`src/rtl/id_ex_operand_stage_pkg.sv`:
```
// Shared core definitions: datapath widths, ALU op codes and forward-select codes.
// Op code 0 (ADD into x0) acts as the pipeline NOP.
package core_pkg;

  localparam int XLEN = 64;
  localparam int REGW = 5;
  localparam int OPW  = 4;

  localparam logic [OPW-1:0] OP_ADD  = 4'd0;
  localparam logic [OPW-1:0] OP_SUB  = 4'd1;
  localparam logic [OPW-1:0] OP_SLT  = 4'd2;
  localparam logic [OPW-1:0] OP_SLTU = 4'd3;
  localparam logic [OPW-1:0] OP_AND  = 4'd4;
  localparam logic [OPW-1:0] OP_OR   = 4'd5;
  localparam logic [OPW-1:0] OP_XOR  = 4'd6;
  localparam logic [OPW-1:0] OP_SLL  = 4'd7;
  localparam logic [OPW-1:0] OP_SRL  = 4'd8;
  localparam logic [OPW-1:0] OP_SRA  = 4'd9;
  localparam logic [OPW-1:0] OP_NOP  = OP_ADD;

  localparam logic [1:0] FWD_REG   = 2'b00;
  localparam logic [1:0] FWD_MEMWB = 2'b01;
  localparam logic [1:0] FWD_EXMEM = 2'b10;

endpackage

```
`src/rtl/id_ex_operand_stage_fwd_mux.sv`:
```
// Per-source operand forwarding: picks EX/MEM over MEM/WB over the stored operand.
// x0 is never forwarded, so a producer targeting x0 cannot corrupt a read of x0.
module ex_fwd_mux #(
  parameter int XLEN = 64,
  parameter int REGW = 5
) (
  input  logic [REGW-1:0] src_addr,
  input  logic [XLEN-1:0] src_data,
  input  logic            exmem_valid,
  input  logic            exmem_wen,
  input  logic [REGW-1:0] exmem_rd,
  input  logic [XLEN-1:0] exmem_data,
  input  logic            memwb_valid,
  input  logic            memwb_wen,
  input  logic [REGW-1:0] memwb_rd,
  input  logic [XLEN-1:0] memwb_data,
  output logic [XLEN-1:0] fwd_data,
  output logic [1:0]      fwd_sel
);
  import core_pkg::FWD_REG;
  import core_pkg::FWD_MEMWB;
  import core_pkg::FWD_EXMEM;

  logic exmem_hit;
  logic memwb_hit;

  assign exmem_hit = exmem_valid && exmem_wen && (exmem_rd != '0) && (exmem_rd == src_addr);
  assign memwb_hit = memwb_valid && memwb_wen && (memwb_rd != '0) && (memwb_rd == src_addr);

  always_comb begin
    fwd_data = src_data;
    fwd_sel  = FWD_REG;
    if (exmem_hit) begin
      fwd_data = exmem_data;
      fwd_sel  = FWD_EXMEM;
    end else if (memwb_hit) begin
      fwd_data = memwb_data;
      fwd_sel  = FWD_MEMWB;
    end
  end

endmodule

```
`src/rtl/id_ex_operand_stage.sv`:
```
// ID/EX pipeline register with operand forwarding into the execute stage.
// Edge priority is flush > stall > load; ex_valid=0 marks a bubble downstream.
module id_ex_operand_stage #(
  parameter int XLEN = 64,
  parameter int REGW = 5,
  parameter int OPW  = 4
) (
  input  logic            clk,
  input  logic            rst_n,
  input  logic            stall,
  input  logic            flush,
  input  logic            id_valid,
  input  logic [REGW-1:0] id_rs1_addr,
  input  logic [REGW-1:0] id_rs2_addr,
  input  logic [XLEN-1:0] id_rs1_data,
  input  logic [XLEN-1:0] id_rs2_data,
  input  logic [REGW-1:0] id_rd_addr,
  input  logic [OPW-1:0]  id_op,
  input  logic            exmem_valid,
  input  logic            exmem_wen,
  input  logic [REGW-1:0] exmem_rd,
  input  logic [XLEN-1:0] exmem_data,
  input  logic            memwb_valid,
  input  logic            memwb_wen,
  input  logic [REGW-1:0] memwb_rd,
  input  logic [XLEN-1:0] memwb_data,
  output logic            ex_valid,
  output logic [XLEN-1:0] ex_rs1,
  output logic [XLEN-1:0] ex_rs2,
  output logic [REGW-1:0] ex_rd,
  output logic [OPW-1:0]  ex_op,
  output logic [1:0]      ex_fwd1_sel,
  output logic [1:0]      ex_fwd2_sel
);

  logic            valid_q;
  logic [REGW-1:0] rd_q;
  logic [OPW-1:0]  op_q;
  logic [REGW-1:0] rs1_addr_q;
  logic [REGW-1:0] rs2_addr_q;
  logic [XLEN-1:0] rs1_q;
  logic [XLEN-1:0] rs2_q;
  logic [XLEN-1:0] rs1_fwd;
  logic [XLEN-1:0] rs2_fwd;

  ex_fwd_mux #(.XLEN(XLEN), .REGW(REGW)) u_fwd_rs1 (
    .src_addr    (rs1_addr_q),
    .src_data    (rs1_q),
    .exmem_valid (exmem_valid),
    .exmem_wen   (exmem_wen),
    .exmem_rd    (exmem_rd),
    .exmem_data  (exmem_data),
    .memwb_valid (memwb_valid),
    .memwb_wen   (memwb_wen),
    .memwb_rd    (memwb_rd),
    .memwb_data  (memwb_data),
    .fwd_data    (rs1_fwd),
    .fwd_sel     (ex_fwd1_sel)
  );

  ex_fwd_mux #(.XLEN(XLEN), .REGW(REGW)) u_fwd_rs2 (
    .src_addr    (rs2_addr_q),
    .src_data    (rs2_q),
    .exmem_valid (exmem_valid),
    .exmem_wen   (exmem_wen),
    .exmem_rd    (exmem_rd),
    .exmem_data  (exmem_data),
    .memwb_valid (memwb_valid),
    .memwb_wen   (memwb_wen),
    .memwb_rd    (memwb_rd),
    .memwb_data  (memwb_data),
    .fwd_data    (rs2_fwd),
    .fwd_sel     (ex_fwd2_sel)
  );

  // During a stall the forwarded values are written back into the operand
  // registers so a producer that retires mid-hold is not lost.
  always_ff @(posedge clk or negedge rst_n) begin
    if (!rst_n) begin
      valid_q    <= 1'b0;
      rd_q       <= '0;
      op_q       <= '0;
      rs1_addr_q <= '0;
      rs2_addr_q <= '0;
      rs1_q      <= '0;
      rs2_q      <= '0;
    end else if (flush) begin
      valid_q    <= 1'b0;
      rd_q       <= '0;
      op_q       <= '0;
      rs1_addr_q <= '0;
      rs2_addr_q <= '0;
      rs1_q      <= '0;
      rs2_q      <= '0;
    end else if (stall) begin
      rs1_q      <= rs1_fwd;
      rs2_q      <= rs2_fwd;
    end else begin
      valid_q    <= id_valid;
      rd_q       <= id_rd_addr;
      op_q       <= id_op;
      rs1_addr_q <= id_rs1_addr;
      rs2_addr_q <= id_rs2_addr;
      rs1_q      <= id_rs1_data;
      rs2_q      <= id_rs2_data;
    end
  end

  assign ex_valid = valid_q;
  assign ex_rd    = rd_q;
  assign ex_op    = op_q;
  assign ex_rs1   = rs1_fwd;
  assign ex_rs2   = rs2_fwd;

endmodule

```
`config.mk`:
```
export PLATFORM = asap7
export DESIGN_NAME = id_ex_operand_stage
export DESIGN_NICKNAME = d
export VERILOG_FILES = /design/src/rtl/id_ex_operand_stage_pkg.sv /design/src/rtl/id_ex_operand_stage_fwd_mux.sv /design/src/rtl/id_ex_operand_stage.sv
export SDC_FILE = /design/constraint.sdc
export NUM_CORES = 1
export LEC_CHECK = 0
export ABC_AREA = 1
export BUFFER_PORTS_ARGS = -buffer_cell BUFx4_ASAP7_75t_R
export CAP_MARGIN = 20
export CORE_MARGIN = 1.2
export CORE_UTILIZATION = 45
export CORNER = WC
export CTS_CLUSTER_DIAMETER = 40
export DETAILED_ROUTE_END_ITERATION = 6
export PLACE_DENSITY_LB_ADDON = 0.1
export SYNTH_ARGS = -nofsm -noshare
export SYNTH_HDL_FRONTEND = slang
export SYNTH_SLANG_ARGS = --single-unit
```
`constraint.sdc`:
```
# times in ps, capacitances in fF
create_clock -name clk -period 630 [get_ports clk]
set_clock_uncertainty 5 [all_clocks]
set_input_delay 126 -clock clk [delete_from_list [all_inputs] [get_ports clk]]
set_output_delay 126 -clock clk [all_outputs]
set_load 0.5 [all_outputs]
```
==> qor.yml, run 1 <==
worst_setup_path:
  worstSetupPathType: "flip-flop to output port"
  crit_slowest_cell: "DFFASRHQNx1"
  r2r_cells: 10
  r2r-start: "rs2_addr_q[1]"
  cp_max_fo: 20
  cp-start-kind: "flip-flop"
  cp_top_family: "buffers and inverters"
  required_ps: 499
  slowest_delay_ps: 114
  arrival_ps: 573
  path_buf_inv: 5
  crit_chain: "XNOR2x2 -> NOR2x1 -> NAND3x1 -> BUFx6f -> INVx8 -> BUFx12f -> NAND2x1 -> OAI21x1 -> INVx1 -> BUFx4"
  critPathCaptureType: "output port"
  cp.depth: 10
  cp-startpoint: "rs1_addr_q[0]"
flow_run:
  max_cap_violations: 0
yosys:
  ys_seq_area_share_pct: 32.2
  ys_seq_elements: 148
  ys_async_sr_fraction_pct: 100
  syn_area_per_cell_sq_um: 0.116
  synth_top_cell_by_area: "DFFASRHQNx1"
  ys.warnings.count: 1
  synth.distinct_cells: 21
  ys_top_cells_by_count: "INVx1, OAI21x1, AOI21x1, DFFASRHQNx1, NAND2x1"
  netlist_area_sq_um: 174
  synth_top_area_share_pct: 32.2
  syn_inst: 1504
  synth.most_common_cell: "INVx1"
  yosys-top-cells-area: "DFFASRHQNx1, OAI21x1, AOI21x1"
  synth_flop_cell: "DFFASRHQNx1"
place:
  place_area_sq_um: 232
  dpl_worst_slack_ps: -14.5
  gp_congestion: 0.589
  hpwlAfterDp_microns: 4140
  dp.cells: 2248
  numPortBuffers: 435
power:
  powerDensity_mw_per_mm2: 2400
  combPwrFrac_pct: 36.9
  p_int_mw: 0.389
  power.total_mw: 0.599
  sw_frac_of_total_pct: 34.4
  p_switching_mw: 0.206
  peakVddDrop_uv: 1350
  p_leak_nw: 3320
  pwr-share-seq_pct: 29.7
  pwr-share-clk_pct: 33.4
cts:
  h-tree-depth: 4
  cts_tree: "built"
  path_clk_slew_ps: 25
  cts_buffers: 17
  cts-root-buf: "BUFx4"
  clk_path_buf_depth: 2
  clock_sinks: 148
  clock_latency_ps: 128
timing:
  slew_headroom_pct: 7.69
  fmax_mhz: 1420
  rsz0062_at_grt: "true"
  worstMarginPinSlew_ps: 295
  finalWorstSetupSlack_ps: -73.8
  fin_crit_ps: 704
  finalHoldViolCount: 0
  finalCritPeriodShare_pct: 112
  final-max-slew-violation-count: 0
  setup_violations: 131
  fin_tns_setup_ps: -8068
status:
  violations: "setup timing"
  status: "complete, but fails checks"
floorplanning:
  pin_count: 436
  rows: 72
  die-height_microns: 22.1
  dieArea_sq_um: 488
  core-area_sq_um: 381
  start_util_pct: 45.8
  die_x_microns: 22.1
global_route:
  overflow: 0
  grt_first_pass_wirelength_microns: 8030
  grt_max_degree: 72
  grt_pass1_vias: 14614
  grtUsageTotal_pct: 13.2
finish:
  seqCellArea_sq_um: 56.1
  antenna_cells: 0
  drive_gt1_share_pct: 32.4
  multiInputGateArea_sq_um: 91.8
  final_nets: 2471
  n_fill_cell: 2256
  fin_area_sq_um: 249
  area_delta_synth_final_pct: 42.8
  finalNonFillerCells: 2334
drt:
  drt_iter0_markers: 179
  drc: 0
  first_pass_iters: 4
  route.vias.total: 15283
  avgViaCountPerCell: 6.55
  wl_per_cell_microns: 2.30
  antenna_left: 0
  routed_wl_microns: 5370
min_path:
  min_path_type: "primary input to async pin"
-- layer usage --
layer / vias up / GRT usage, % / routed length [microns]
M4: 279 / 6.04 / 730
M7: - / 0 / 0
M2: 8099 / 29.0 / 1850
M6: 0 / 0 / 0
M5: 0 / 5.87 / 379
M3: 1078 / 24.6 / 2410
M1: 5827 / - / -
-- state kept, by name, summed over array words and instances (netlist names) --
name        cells
rs1_addr_q      5
rs2_addr_q      5
ex_op           4
rs2_q          64
ex_rd           5
ex_valid        1
rs1_q          64
-- through the flow --
stage | hold slack [ps] | util [%]
floorplan | 92.8 | -
global placement | 95.6 | 60.9
detailed placement | 95.3 | 60.9
CTS | 2.25 | 64.6
global route | 18.1 | 65.4
finish | 21.2 | 65.4
-- layout by cell type (no fill, tap or decap), types with 4 or more instances in the layout --
cell type      n
BUFx3         11
AOI21x1      194
BUFx2        105
BUFx4        393
BUFx6f        30
INVx3          4
OAI21x1      256
DFFASRHQNx1  148
TIEHIx1      148
NOR3x1         5
BUFx12f       30
NOR2x2        25
BUFx4f        39
BUFx5          6
NAND2x2        5
AO21x1       128
NAND2x1      126
INVx1        403
BUFx10        19
AO22x1        20
NOR2x1        50
XNOR2x2       20
INVx5          6
-- path summary, 6_finish.rpt --
| path | to | slack (ps) |
|---|---|---|
| worst max-delay path | ex_rs1[35] | -74 |
| worst min-delay path | rs2_q[48] | 21 |
| worst max register to register | rs2_q[52] | 119 |
| worst min register to register | ex_valid | 95 |
| max in group asynchronous | rs1_addr_q[0] | 400 |
| min in group clk | rs1_q[10] | 33 |
-- what timing repair did --
item / in CTS / in global routing
endpoints found under the setup margin: 132 / 132
pin swaps: 30 / 22
setup buffers: 33 / 12
resized for setup: 132 / 40
cloned: 5 / 3
hold buffers: 0 / 1
hold endpoints to repair: 0 / 2
-- power by group through the flow --
stage | Combinational, mW | Sequential [mW] | Clock (mW)
final | 0.221 | 0.178 | 0.200
after CTS | 0.220 | 0.178 | 0.202
after global placement | 0.210 | 0.181 | 0
after floorplan | 0.113 | 0.180 | 0
after global routing | 0.232 | 0.178 | 0.209
after detailed placement | 0.210 | 0.181 | 0
-- final cells by class --
cell class / instances / area share [%]
Tie cell: 148 / 2.60
Tap cell: 144 / 1.69
Clock inverter: 13 / 0.650
Clock buffer: 19 / 1.49
Sequential cell: 148 / 22.5
Timing Repair Buffer: 618 / 27.0
Inverter: 408 / 7.26
Multi-Input combinational cell: 836 / 36.8
-- cell families (layout without fill, tap and decap cells) --
family | count (synthesis) | count (layout) | share of synthesized area [%]
AND/OR/NAND/NOR | 218 | 218 | 12.2
XOR/XNOR | 20 | 20 | 1.84
buffers and inverters | 519 | 1058 | 15.8
flip-flops | 148 | 148 | 32.2
other | 1 | 148 | 0.0251
AO/OA/AOI/OAI | 598 | 598 | 38.0
(Power assumes the default switching activity.)
==> run 2: changes to the inputs <==
Settings changed: CORE_MARGIN 1.2 to default.
==> run 2 against run 1 <==
The flow still finishes with violations (setup timing). Critical path depth is the same. Via count shrank 2.5%. Clock-buffer cell count shrank 2. Power shrank 0.58%. Die area shrank 3.6%. Largest power group unchanged. Setup slack lost 12 ps. First-iteration DRC count grew 25%. Highest routed layer unchanged. Sequential power is essentially flat. Final cell count shrank 3.7%.
==> qor.yml, run 2 (synthesis gave the netlist of run 1 again) <==
worst_setup_path:
  critPathCaptureType: "output port"
  cp-startpoint: "rs2_addr_q[3]"
  r2r-start: "rs1_addr_q[1]"
  reg2reg_to: "rs1_q[28]"
  cp-endpoint: "ex_rs2[17]"
  cp_max_fo: 22  # +10%
  cp-start-kind: "flip-flop"
  required_ps: 499  # about the same
  r2r_cells: 10  # unchanged
  r2r_slack_ps: 140  # +22 ps
  arrival_ps: 585  # +12 ps
  worstSetupPathType: "flip-flop to output port"
timing:
  setup_violations: 131  # unchanged
  worstMarginPinSlew_ps: 259  # -36.5 ps
  finalCritPeriodShare_pct: 114  # +1.9 points
  final-max-slew-violation-count: 0  # unchanged
  fin_crit_ps: 716  # +11.7 ps
  finalHoldViolCount: 0  # unchanged
  finalWorstSetupSlack_ps: -85.6  # -11.7 ps
  rsz0062_at_grt: "true"
  slew_headroom_pct: 19.1  # +11 points
  fmax_mhz: 1400  # -1.6%
global_route:
  grtUsageTotal_pct: 13.1  # -0.095 points
  grt_first_pass_wirelength_microns: 7800  # -3.0%
  overflow: 0  # unchanged
  grt_pass1_vias: 14021  # -4.1%
  grt_max_degree: 64  # -11%
cts:
  clock_latency_ps: 131  # +2 ps
  clk_path_buf_depth: 2  # unchanged
  clock_sinks: 148  # unchanged
  cts_buffers: 17  # unchanged
  cts_tree: "built"
  path_clk_slew_ps: 28  # +3 ps
  cts-root-buf: "BUFx4"
  h-tree-depth: 4  # unchanged
power:
  peakVddDrop_uv: 1260  # -6.2%
  p_int_mw: 0.377  # -3.1%
  p_leak_nw: 3080  # -7.3%
  p_switching_mw: 0.215  # +4.3%
  powerDensity_mw_per_mm2: 2460  # +2.3%
  pwr-share-clk_pct: 35.0  # +1.6 points
  pwr-share-seq_pct: 29.8  # about the same
  combPwrFrac_pct: 35.2  # -1.7 points
  sw_frac_of_total_pct: 36.1  # +1.7 points
floorplanning:
  core-area_sq_um: 382  # +0.28%
  dieArea_sq_um: 470  # -3.6%
  pin_count: 436  # unchanged
  die_x_microns: 21.7  # -1.8%
  start_util_pct: 45.7  # -0.13 points
  die-height_microns: 21.7  # -1.8%
  rows: 72  # unchanged
place:
  hpwlAfterDp_microns: 3930  # -5.1%
  dp.cells: 2192  # -2.5%
  gp_congestion: 0.591  # +0.36%
  numPortBuffers: 435  # unchanged
  dpl_worst_slack_ps: -7.69  # +6.85 ps
  place_area_sq_um: 228  # -1.9%
finish:
  final_nets: 2384  # -3.5%
  final_common_cell: "BUFx4"
  antenna_cells: 0  # unchanged
  area_delta_synth_final_pct: 38.8
  layout_common_cells: "BUFx4, INVx1, OAI21x1, AOI21x1"
  final_util_pct: 63.4  # -2.0 points
  fin_area_sq_um: 242  # -2.8%
  reg_top3: "rs1_q (64), rs2_q (64)"
  multiInputGateArea_sq_um: 93.4  # +1.8%
  finalNonFillerCells: 2247  # -3.7%
  seqCellArea_sq_um: 56.1  # unchanged
  drive_gt1_share_pct: 31.1  # -1.4 points
  n_fill_cell: 2219  # -1.6%
drt:
  wl_per_cell_microns: 2.29  # -0.46%
  drt_iter0_markers: 223  # +25%
  m4WireLength_microns: 615  # -16%
  routed_wl_microns: 5140  # -4.2%
  avgViaCountPerCell: 6.63  # +1.3%
  drt-m2-wl_microns: 1860  # +0.59%
  first_pass_iters: 4  # unchanged
  antenna_left: 0  # unchanged
  drc: 0  # unchanged
  wl_m3_microns: 2300  # -4.2%
  route.vias.total: 14906  # -2.5%
flow_run:
  max_cap_violations: 0  # unchanged
min_path:
  min_path_type: "primary input to async pin"
status:
  violations: "setup timing"
  status: "complete, but fails checks"
[run 2: cell count changes in the layout (fill, tap and decap cells not counted), sizes merged]
cell     change
BUF         -89
CKINVDC      +4
INV          -2
[run 2: timing repair]
item                                    CTS  global route
hold endpoints to repair                  0            11
endpoints found under the setup margin  132           132
hold buffers                              0             1
setup buffers                             7             9
cloned                                    4             2
pin swaps                                 5            21
resized for setup                        55            77
[run 2: power by group through the flow]
stage	Combinational, mW	Clock (mW)	Sequential (mW)
after floorplan	0.113	0	0.180
final	0.209	0.208	0.178
after global placement	0.204	0	0.181
after detailed placement	0.205	0	0.181
after global routing	0.220	0.218	0.178
after CTS	0.207	0.210	0.178
[run 2: critical path: stages, from the launching register on]
cell         delay (ps)
DFFASRHQNx1         114
XNOR2x2              56
NOR3x1               24
NAND3x1              28
BUFx6f               45
INVx8                23
BUFx12f              39
NAND2x1              30
OAI21x1              24
INVx1                20
BUFx4                36
[run 2: per-layer routing]
layer | vias to the layer above | GRT usage [%] | part of all wire [%]
M7 | - | 0 | 0
M6 | 0 | 0 | 0
M5 | 0 | 5.91 | 7.1
M4 | 283 | 5.61 | 12
M3 | 1058 | 23.8 | 45
M2 | 7911 | 29.8 | 36
M1 | 5654 | - | -
[run 2: layout make-up]
cell class                 instances  area share (%)
clock buffer                      17            1.39
clock inverter                    15            1.23
tie                              148            2.67
multi-input combinational        836            38.6
sequential                       148            23.2
tap                              144            1.73
inverter                         408            7.46
timing repair buffer             531            23.8
[run 2: stage by stage]
stage | setup TNS (ps) | hold slack (ps) | power (mW)
after detailed placement | -113 | 95.7 | 0.386
after global placement | -63.6 | 95.6 | 0.385
final | -9183 | 19.5 | 0.595
after floorplan | 0 | 92.8 | 0.293
after global routing | -12292 | 15.6 | 0.616
after CTS | -9962 | 2.34 | 0.594
[run 2: worst min-delay path by stage]
stage          startpoint   endpoint  slack (ps)  cells past startpoint
2_1_floorplan       rst_n   ex_op[0]          93                      0
3_3_place_gp     ex_op[1]   ex_op[1]          96                      2
3_5_place_dp     ex_op[1]   ex_op[1]          96                      2
4_1_cts             rst_n  rs1_q[21]           2                      1
5_1_grt             rst_n  rs1_q[18]          16                      2
6_report            rst_n  rs1_q[18]          20                      2
==> run 3: changes to the inputs <==
Clock period 630 ps to 715 ps, I/O delays scaled along.
==> run 3 against run 2 <==
The run still ends with setup timing unresolved. First-iteration DRC count is 2.2% higher. Sequential power is 12% lower. Core utilization is 3.4 points higher. Register-to-register slack better by 57 ps. Via count is 5.6% higher. Largest cell class unchanged. Power is 11% lower. Global-route usage is 0.50 points higher. Critical path type unchanged. Final area is 5.4% higher.
==> qor.yml, run 3 (synthesis gave the netlist of run 1 again) <==
timing:
  worstMarginPinSlew_ps: 258  # -1.03 ps
  fin_tns_setup_ps: -565  # +8618 ps
  hold_ws_ps: 21.8  # +2.28 ps
  final-max-slew-violation-count: 0  # unchanged
  rsz0062_at_grt: "true"
  fmax_mhz: 1370
  fin_crit_ps: 731
  slew_headroom_pct: 19.4  # +0.32 points
  finalCritPeriodShare_pct: 102
  finalWorstSetupSlack_ps: -16.0  # +69.5 ps
  setup_violations: 74  # -44%
  finalHoldViolCount: 0  # unchanged
place:
  place_area_sq_um: 226  # -0.88%
  hpwlAfterDp_microns: 3970  # +1.2%
  numPortBuffers: 435  # unchanged
  gp_congestion: 0.574  # -2.8%
  dpl_worst_slack_ps: 18.5  # +26.2 ps
  dp.cells: 2168  # -1.1%
floorplanning:
  die-height_microns: 21.7  # unchanged
  die_x_microns: 21.7  # unchanged
  start_util_pct: 45.7  # unchanged
  pin_count: 436  # unchanged
  dieArea_sq_um: 470  # unchanged
  core-area_sq_um: 382  # unchanged
  rows: 72  # unchanged
finish:
  antenna_cells: 0  # unchanged
  final_util_pct: 66.8  # +3.4 points
  seqCellArea_sq_um: 56.1  # unchanged
  final_nets: 2465  # +3.4%
  layout_common_cells: "INVx1, BUFx4, OAI21x1, AOI21x1"
  multiInputGateArea_sq_um: 94.8  # +1.5%
  fin_area_sq_um: 255  # +5.4%
  n_fill_cell: 2105  # -5.1%
  final_common_cell: "INVx1"
  reg_top3: "rs1_q (64), rs2_q (64)"
  drive_gt1_share_pct: 34.5  # +3.5 points
  area_delta_synth_final_pct: 46.3
  finalNonFillerCells: 2328  # +3.6%
global_route:
  grt_pass1_vias: 14531  # +3.6%
  overflow: 0  # unchanged
  grtUsageTotal_pct: 13.6  # +0.50 points
  grt_first_pass_wirelength_microns: 8070  # +3.5%
  grt_max_degree: 73  # +14%
drt:
  wl_per_cell_microns: 2.38  # +4.2%
  drt_iter0_markers: 228  # +2.2%
  first_pass_iters: 4  # unchanged
  routed_wl_microns: 5550  # +7.9%
  drt-m2-wl_microns: 1930  # +3.9%
  antenna_left: 0  # unchanged
  wl_m3_microns: 2540  # +10%
  m4WireLength_microns: 710  # +15%
  route.vias.total: 15747  # +5.6%
  drc: 0  # unchanged
  avgViaCountPerCell: 6.76  # +2.0%
power:
  peakVddDrop_uv: 1350  # +7.3%
  powerDensity_mw_per_mm2: 2080  # -15%
  p_leak_nw: 3530  # +14%
  power.total_mw: 0.530  # -11%
cts:
  cts_tree: "built"
  clk_path_buf_depth: 2  # unchanged
  h-tree-depth: 4  # unchanged
  cts_buffers: 17  # unchanged
  path_clk_slew_ps: 24  # -4 ps
  cts-root-buf: "BUFx4"
  clock_latency_ps: 129  # -2 ps
  clock_sinks: 148  # unchanged
  ctsHoldBuffers: 0  # unchanged
worst_setup_path:
  crit_slowest_cell: "DFFASRHQNx1"
  crit_chain: "XNOR2x2 -> NOR3x1 -> NAND3x1 -> BUFx6f -> BUFx3 -> BUFx12f -> OAI21x1 -> OAI21x1 -> INVx1 -> BUFx4"
  cp-start-kind: "flip-flop"
  required_ps: 567  # +68 ps
  worstSetupPathType: "flip-flop to output port"
  cp_max_fo: 8  # -64%
  critPathCaptureType: "output port"
  slowest_delay_ps: 113  # about the same
  arrival_ps: 583  # -2 ps
  cp_common_cell: "OAI21x1"
  r2r_slack_ps: 198  # +57 ps
min_path:
  min_path_type: "primary input to async pin"
status:
  violations: "setup timing"
  status: "complete, but fails checks"
flow_run:
  max_cap_violations: 0  # unchanged
run 3: critical path: cells and delay by family (launching register included):
| kind | cells | cell delay, ps |
|---|---|---|
| flip-flops | 1 | 113 |
| AND/OR/NAND/NOR | 2 | 62 |
| AO/OA/AOI/OAI | 2 | 46 |
| buffers and inverters | 5 | 170 |
| XOR/XNOR | 1 | 55 |
run 3: cell type report:
cell class	instances	share of cell area [%]
Timing Repair Buffer	611	27.6
Tie cell	148	2.54
Tap cell	144	1.65
Clock inverter	11	0.360
Sequential cell	148	22.0
Inverter	408	7.09
Clock buffer	21	1.57
Timing Repair inverter	1	0.0571
Multi-Input combinational cell	836	37.2
run 3: metal layers:
| metal | GRT usage [%] | share of wire [%] |
|---|---|---|
| M7 | 0 | 0 |
| M6 | 0 | 0 |
| M5 | 6.33 | 6.5 |
| M4 | 5.84 | 13 |
| M3 | 25.3 | 46 |
| M2 | 30.1 | 35 |
run 3: where the power goes:
group / switching [mW] / internal [mW] / total, mW
clock network: 0.0809 / 0.0958 / 0.177
logic: 0.0931 / 0.101 / 0.197
registers: 0.00763 / 0.149 / 0.157
run 3: repair_timing:
item | in CTS | in global routing
pin swaps | 23 | 68
setup endpoints to repair | 129 | 129
cloned | 11 | 16
gates resized for setup | 145 | 163
setup buffers | 42 | 64
run 3: worst paths after layout:
check / from / to / cells past startpoint
min in group clk: id_rs1_addr[1] / rs1_addr_q[1] / 2
min: rst_n / rs1_q[21] / 1
max reg2reg: rs1_addr_q[3] / rs1_q[35] / 11
max: rs2_addr_q[1] / ex_rs2[32] / 10
min reg2reg: ex_rd[4] / ex_rd[4] / 2
max in group asynchronous: rst_n / rs1_q[28] / 2
